<file path="config.mk">
export PLATFORM = asap7
export DESIGN_NAME = bram_writer
export DESIGN_NICKNAME = d
export VERILOG_FILES = /design/src/rtl/brom_pkg.sv /design/src/rtl/max_track.sv /design/src/rtl/bram_writer.sv
export SDC_FILE = /design/constraint.sdc
export NUM_CORES = 1
export LEC_CHECK = 0
export ABC_AREA = 0
export BUFFER_PORTS_ARGS = -buffer_cell BUFx2_ASAP7_75t_R
export CORE_ASPECT_RATIO = 0.9
export CORE_UTILIZATION = 54
export CORNER = BC
export DETAILED_ROUTE_END_ITERATION = 12
export PLACE_DENSITY_LB_ADDON = 0.05
export SYNTH_ARGS = -nofsm -noshare
export SYNTH_HDL_FRONTEND = slang
export SYNTH_HIERARCHICAL = 1
export SYNTH_MINIMUM_KEEP_SIZE = 0
export SYNTH_SLANG_ARGS = --single-unit
export TNS_END_PERCENT = 100
</file>
<file path="constraint.sdc">
# times in ps, capacitances in fF
create_clock -name clk -period 260 [get_ports clk]
set_input_delay 78 -clock clk [delete_from_list [all_inputs] [get_ports clk]]
set_output_delay 78 -clock clk [all_outputs]
set_load 5 [all_outputs]
</file>
<file path="src/rtl/brom_pkg.sv">
// brom_pkg: shared widths and FSM encoding for the BROM reader/writer pair
package brom_pkg;
  localparam int DATA_W = 4;
  localparam int DEPTH = 16;
  localparam int ADDR_W = 4;
  typedef enum logic [1:0] {IDLE = 2'd0, LOAD = 2'd1, DONE = 2'd2} state_t;
endpackage

</file>
<file path="src/rtl/max_track.sv">
// max_track: registered running unsigned maximum with synchronous clear
module max_track #(
  parameter int W = 4
) (
  input  logic         clk,
  input  logic         rst_n,
  input  logic         clr,
  input  logic         en,
  input  logic [W-1:0] din,
  output logic [W-1:0] max
);
  always_ff @(posedge clk or negedge rst_n)
    if (!rst_n) max <= '0;
    else if (clr) max <= '0;
    else if (en && din > max) max <= din;
endmodule

</file>
<file path="src/rtl/bram_writer.sv">
// bram_writer: streams valid/ready samples into BRAM addresses 0..DEPTH-1
// and tracks the largest value written in the current load.
module bram_writer import brom_pkg::*; #(
  parameter int DATA_W = brom_pkg::DATA_W,
  parameter int DEPTH  = brom_pkg::DEPTH,
  parameter int ADDR_W = brom_pkg::ADDR_W
) (
  input  logic              clk,
  input  logic              rst_n,
  input  logic              start,
  input  logic              s_valid,
  input  logic [DATA_W-1:0] s_data,
  output logic              s_ready,
  output logic              mem_we,
  output logic [ADDR_W-1:0] mem_addr,
  output logic [DATA_W-1:0] mem_wdata,
  output logic              busy,
  output logic              done,
  output logic [ADDR_W:0]   wr_count,
  output logic [DATA_W-1:0] Max
);
  state_t state;
  logic [ADDR_W-1:0] ptr;
  logic hs, restart;
  always_comb begin
    s_ready = state == LOAD;
    hs      = s_valid && s_ready;
    restart = start && state != LOAD;
  end
  // the pointer wraps to 0 by itself on the last word since DEPTH is 2**ADDR_W
  always_ff @(posedge clk or negedge rst_n)
    if (!rst_n) begin
      state     <= IDLE;
      ptr       <= '0;
      mem_we    <= 1'b0;
      mem_addr  <= '0;
      mem_wdata <= '0;
      busy      <= 1'b0;
      done      <= 1'b0;
      wr_count  <= '0;
    end else begin
      mem_we <= hs;
      if (hs) begin
        mem_addr  <= ptr;
        mem_wdata <= s_data;
        ptr       <= ptr + 1'b1;
        wr_count  <= wr_count + 1'b1;
        if (ptr == ADDR_W'(DEPTH - 1)) begin
          state <= DONE;
          busy  <= 1'b0;
          done  <= 1'b1;
        end
      end else if (restart) begin
        state    <= LOAD;
        busy     <= 1'b1;
        done     <= 1'b0;
        ptr      <= '0;
        wr_count <= '0;
      end
    end
  max_track #(.W(DATA_W)) u_max (
    .clk(clk), .rst_n(rst_n), .clr(restart), .en(hs), .din(s_data), .max(Max)
  );
endmodule

</file>
==> qor.yml, run 1 <==
rrSetupSlack_ps: 69
startpoint_type: "flip-flop"
synth_flop_cell: "DFFASRHQNx1"
die_w_um: 8.07
fin_hold_ws_ps: 40.6
grt_usage_pct: 6.09
multi_input_area_um2: 6.79
post-route-cell-area_um2: 21.7
syn-cell-area_um2: 17.9
nets: 182
seq_area_um2: 9.10
worst_pin_slew_ps: 76.6
cp.required_ps: 182
start_util_pct: 58.2
syn_inst: 122
synth_common_cells: "INVx1 (25), DFFASRHQNx1 (24), AO21x1 (9), NOR2x1 (9), AND2x2 (8)"
synth_warnings: 33
layout-drive-gt1-share_pct: 34.9
fillers: 169
dp_cells: 207
synth.most_common_cell: "INVx1"
setup_ws_ps: 43.9
rsz0062_at_grt: "false"
worstSetupPathType: "reg2out"
finalCriticalPeriod_ps: 216
hpwlAfterDp_um: 230
io_pins: 29
setup_viol: 0
clock_latency_ps: 35
cts_setup_buffers: 0
path_clk_slew_ps: 28
power_density_nw_per_um2: 26300
placed_area_um2: 21.5
grt_pass1_wl_um: 493
placementRows: 19
fmax_mhz: 4630
syn_avg_cell_area_um2: 0.147
slew-limit-headroom_pct: 76.1
dp_worst_setup_slack_ps: 38.4
wl_per_cell_um: 1.42
root_buffer: "BUFx2"
post-route-period-util_pct: 83.1
post-route-util_pct: 70.6
max-cap-violations: 0
finalHoldViolations: 0
final_cells: 210
fin_worst_skew_ps: 2.88
vdd_drop_max_uv: 5300
synth_top_area_share_pct: 50.8
endpoint_kind: "output pin"
insertedDiodeCount: 0
remaining_drc_errors: 0
first_global_vias: 1160
clockBufferDepth: 2
synth-seq-area-share_pct: 50.8
place.gp.congestion: 0.513
tritoncts: "built"
crit_fanout: 3
routed_wl_um: 299
slew_violations: 0
p_total_mw: 0.571
hp-class: "reg2reg"
fp.dieH_um: 7.46
drtPass1Iterations: 3
cts_hold_buf: 0
grt_start_max_net_pins: 27
drtAntennaViolNets: 0
cts_num_sinks: 24
synth_cell_types: 32
vias: 1222
vias_per_cell: 5.82
synth_seq_cells: 24
core_um2: 30.7
io_buffers: 28
dieArea_um2: 60.2
htreeDepth: 1
status: "complete, no violations"
numCtsBuffers: 3
yosys-top-cells-area: "DFFASRHQNx1 (51%), INVx1 (6.1%), AO21x1 (4.4%), NOR2x1 (4.4%), AND2x2 (3.9%)"
leakage_nw: 9.61
synth_top_area_cell: "DFFASRHQNx1"
area_growth_syn_to_layout_pct: 21.3
synthArstFlopShare_pct: 100
drt_iter0_drc: 39
fin_tns_setup_ps: 0
overflow: 0
arrival_ps: 138
cts_resized: 0
[path summary, 6_finish.rpt]
kind / from / to / depth (start not counted)
max: done$_DFFE_PN0P_ / s_ready / 2
min: mem_addr[0]$_DFFE_PN0P_ / mem_addr[0]$_DFFE_PN0P_ / 1
max reg2reg: done$_DFFE_PN0P_ / u_max/max[0]$_DFFE_PN0P_ / 6
min reg2reg: mem_addr[0]$_DFFE_PN0P_ / mem_addr[0]$_DFFE_PN0P_ / 1
max in group asynchronous: rst_n / u_max/max[0]$_DFFE_PN0P_ / 1
min in group asynchronous: rst_n / mem_wdata[3]$_DFFE_PN0P_ / 1
[cells in the final DEF (no fill, tap or decap), drive strengths merged]
| cell | Yosys | routed |
|---|---|---|
| AND2 | 9 | 9 |
| AND3 | 3 | 3 |
| AND4 | 4 | 4 |
| AND5 | 1 | 1 |
| AO21 | 14 | 14 |
| AO22 | 1 | 1 |
| AO221 | 3 | 3 |
| AO222 | 1 | 1 |
| AO32 | 1 | 1 |
| AOI21 | 1 | 1 |
| BUF | 4 | 32 |
| DFFASRHQN | 24 | 24 |
| INV | 27 | 27 |
| NAND2 | 4 | 4 |
| NOR2 | 10 | 10 |
| OA21 | 5 | 5 |
| OA22 | 2 | 2 |
| OA31 | 1 | 1 |
| OAI22 | 1 | 1 |
| OR3 | 1 | 1 |
| OR4 | 2 | 2 |
| OR5 | 1 | 1 |
| TIEHI | 2 | 24 |
[registers in the layout, indices dropped and copies added (netlist names)]
| name | cells |
|---|---|
| ptr | 4 |
| mem_addr | 4 |
| mem_wdata | 4 |
| done | 1 |
| mem_we | 1 |
| state | 1 |
| wr_count | 5 |
| u_max/max | 4 |
[worst max-delay path: stages (launching register included)]
cell and delay [ps]:
DFFASRHQNx1 59, AND2x2 24, BUFx2 19
[kinds of logic after synthesis]
logic type | count (synthesis) | share of synthesized area (%)
and+or+nand+nor | 35 | 18.6
buffers and inverters | 31 | 10.7
AOI/OAI and AO/OA | 30 | 19.4
other | 2 | 0.489
DFF | 24 | 50.8
[routing by layer]
layer	part of all wire, %	vias to the layer above	GRT usage, %	wire [µm]
M6	0	0	0	0
M7	0	-	0	0
M1	-	477	-	-
M3	49	71	12.1	146
M2	37	655	13.6	112
M4	8.4	19	1.76	25
M5	5.4	0	2.49	16
[cell type report]
cell class / count / share of cell area, %
well taps: 38 / 5.10
flip-flops and latches: 24 / 41.9
repair buffers: 29 / 9.80
clock buffers: 3 / 1.01
tie cells: 24 / 4.83
multi-input cells: 65 / 31.3
inverters: 27 / 6.11
[power by group]
| part | switching (mW) | leakage [nW] | internal, mW | total [mW] |
|---|---|---|---|---|
| clock network | 0.0391 | 0.130 | 0.0159 | 0.0550 |
| registers | 0.0504 | 2.78 | 0.191 | 0.242 |
| logic | 0.152 | 6.69 | 0.122 | 0.274 |
No activity file was read; power rests on OpenSTA's default activity.
==> run 2, diff against run 1 <==
CORE_UTILIZATION = 49   (was 54)
clock period = 190 ps   (was 260 ps; I/O delays follow)
==> run 2 against run 1 <==
  * Utilization fell by 3.8 points
  * Power up 47%
  * Sequential share of layout area shrank 2.0 points
  * Non-clock buffer count increased by 9
  * Final area grew 5.0%
  * Critical path type unchanged
==> qor.yml, run 2 (synthesis results as in run 1) <==
rsz0062_at_grt: "true"
first_global_vias: 1192
clock_latency_ps: 36
drtPass1Iterations: 4
worstSetupPathType: "reg2out"
slew_violations: 0
root_buffer: "BUFx2"
core_um2: 34.1
clockBufferDepth: 2
vias: 1305
finalCriticalPeriod_ps: 190
tritoncts: "built"
power_density_nw_per_um2: 36800
hp-class: "in2reg"
io_pins: 29
arrival_ps: 133
nets: 191
fp.dieH_um: 7.73
crit_buf_inv: 2
finalHoldViolations: 0
status: "complete, no violations"
clkPwrFrac_pct: 12.3
numCtsBuffers: 3
dieArea_um2: 64.7
worstPathCellList: "INVx1, AND2x2, BUFx6f"
fmax_mhz: 5270
path_clk_slew_ps: 30
insertedDiodeCount: 0
drtAntennaViolNets: 0
layout-drive-gt1-share_pct: 38.5
leakage_nw: 10.7
max-cap-violations: 0
grt_usage_pct: 6.35
p_total_mw: 0.841
pwr-share-comb_pct: 49.5
final_cells: 222
vdd_drop_max_uv: 7950
endpoint_kind: "output pin"
critPathMaxStageDelay_ps: 51
area_growth_syn_to_layout_pct: 27.4
overflow: 0
fillers: 201
post-route-period-util_pct: 99.9
critPathTopFamily: "flip-flops"
fin_worst_skew_ps: 3.27
crit_fanout: 3
largest_register_ffs: 5
dp_cells: 213
cp.required_ps: 133
grt_pass1_wl_um: 526
p_sw_mw: 0.342
final_cell_mix: "BUFx2 (30), INVx1 (25), DFFASRHQNx1 (24), TIEHIx1 (24), BUFx3 (10)"
pwr-share-seq_pct: 38.2
worst_pin_slew_ps: 76.7
routed_wl_um: 318
slew-limit-headroom_pct: 76.0
place.gp.congestion: 0.497
swShare_pct: 40.7
htreeDepth: 1
placementRows: 20
cts_num_sinks: 24
vias_per_cell: 5.88
internal_power_mw: 0.498
startpoint_type: "flip-flop"
wl_per_cell_um: 1.43
final_common_cell: "BUFx2"
start_util_pct: 52.5
die_w_um: 8.37
largest-register: "wr_count"
remaining_drc_errors: 0
hpwlAfterDp_um: 244
drt_iter0_drc: 38
critPathSlowestCell: "DFFASRHQNx1"
grt_start_max_net_pins: 25
setup_viol: 0
io_buffers: 28
==> run 2: changes by cell type in the layout (fill, tap and decap cells not counted), sizes merged <==
cell,before,now
BUF,32,42
==> run 2: layout make-up <==
type                            instances  area [µm²]  area share, %
Sequential cell                        24        9.10           39.9
Multi-Input combinational cell         65        6.79           29.8
Timing Repair Buffer                   38        2.99           13.1
Inverter                               27        1.33           5.81
Tap cell                               40        1.17           5.11
Tie cell                               24        1.05           4.60
Clock buffer                            4       0.394           1.73
==> run 2: worst paths after layout <==
path                                               from                 endpoint  slack, ps  depth (start not counted)
worst max-delay path               state[0]$_DFFE_PN0P_                  s_ready        0.3                          3
worst min-delay path                              start         done$_DFFE_PN0P_         24                          2
worst max register to register         done$_DFFE_PN0P_       ptr[1]$_DFFE_PN0P_          8                          6
worst min register to register  mem_addr[0]$_DFFE_PN0P_  mem_addr[0]$_DFFE_PN0P_         40                          1
max in group asynchronous                         rst_n  wr_count[3]$_DFFE_PN0P_        145                          1
min in group asynchronous                         rst_n     state[0]$_DFFE_PN0P_         27                          1
==> run 2: layer usage <==
metal	global-route usage (%)	routed length, µm	share of wire, %	up-vias
M7	0	0	0	-
M1	-	-	-	496
M6	0	0	0	0
M4	2.03	32	10	20
M2	15.3	126	40	699
M3	11.8	147	46	90
M5	2.19	11	3.5	0
==> run 2: worst reg2reg max path, stage delays in order (launching register included) <==
cell and delay [ps]:
DFFASRHQNx1 58, INVx4 9, OR3x1 35, INVx8 13
BUFx3 22, AND3x1 19, AO221x1 15
==> run 2: power by group through the flow <==
stage               Sequential, mW  Combinational, mW  Clock [mW]
floorplan                    0.327              0.307           0
global placement             0.335              0.379           0
detailed placement           0.337              0.382           0
CTS                          0.325              0.401       0.103
global route                 0.325              0.432       0.109
finish                       0.321              0.416       0.103
==> run 2: metrics by stage <==
step / hold WS [ps] / area, µm² / setup TNS (ps) / worst slack (ps) / util (%)
global placement: 39.6 / 21.9 / 0 / 2.46 / 64.2
floorplan: 38.0 / 19.0 / -15.5 / -5.43 / -
finish: 24.4 / 22.8 / 0 / 0.269 / 66.9
detailed placement: 39.7 / 21.9 / 0 / 1.20 / 64.2
global route: 22.2 / 22.8 / -4.04 / -4.04 / 66.9
CTS: 24.2 / 22.6 / -1.56 / -1.56 / 66.1
==> run 2: repair_timing <==
| item | 4_1_cts | 5_1_grt |
|---|---|---|
| pin swaps | 1 | 0 |
| hold buffers | 0 | 0 |
| gates cloned | 0 | 0 |
| endpoints found under the setup margin | 3 | 2 |
| resized for setup | 3 | 0 |
| setup buffers | 2 | 3 |
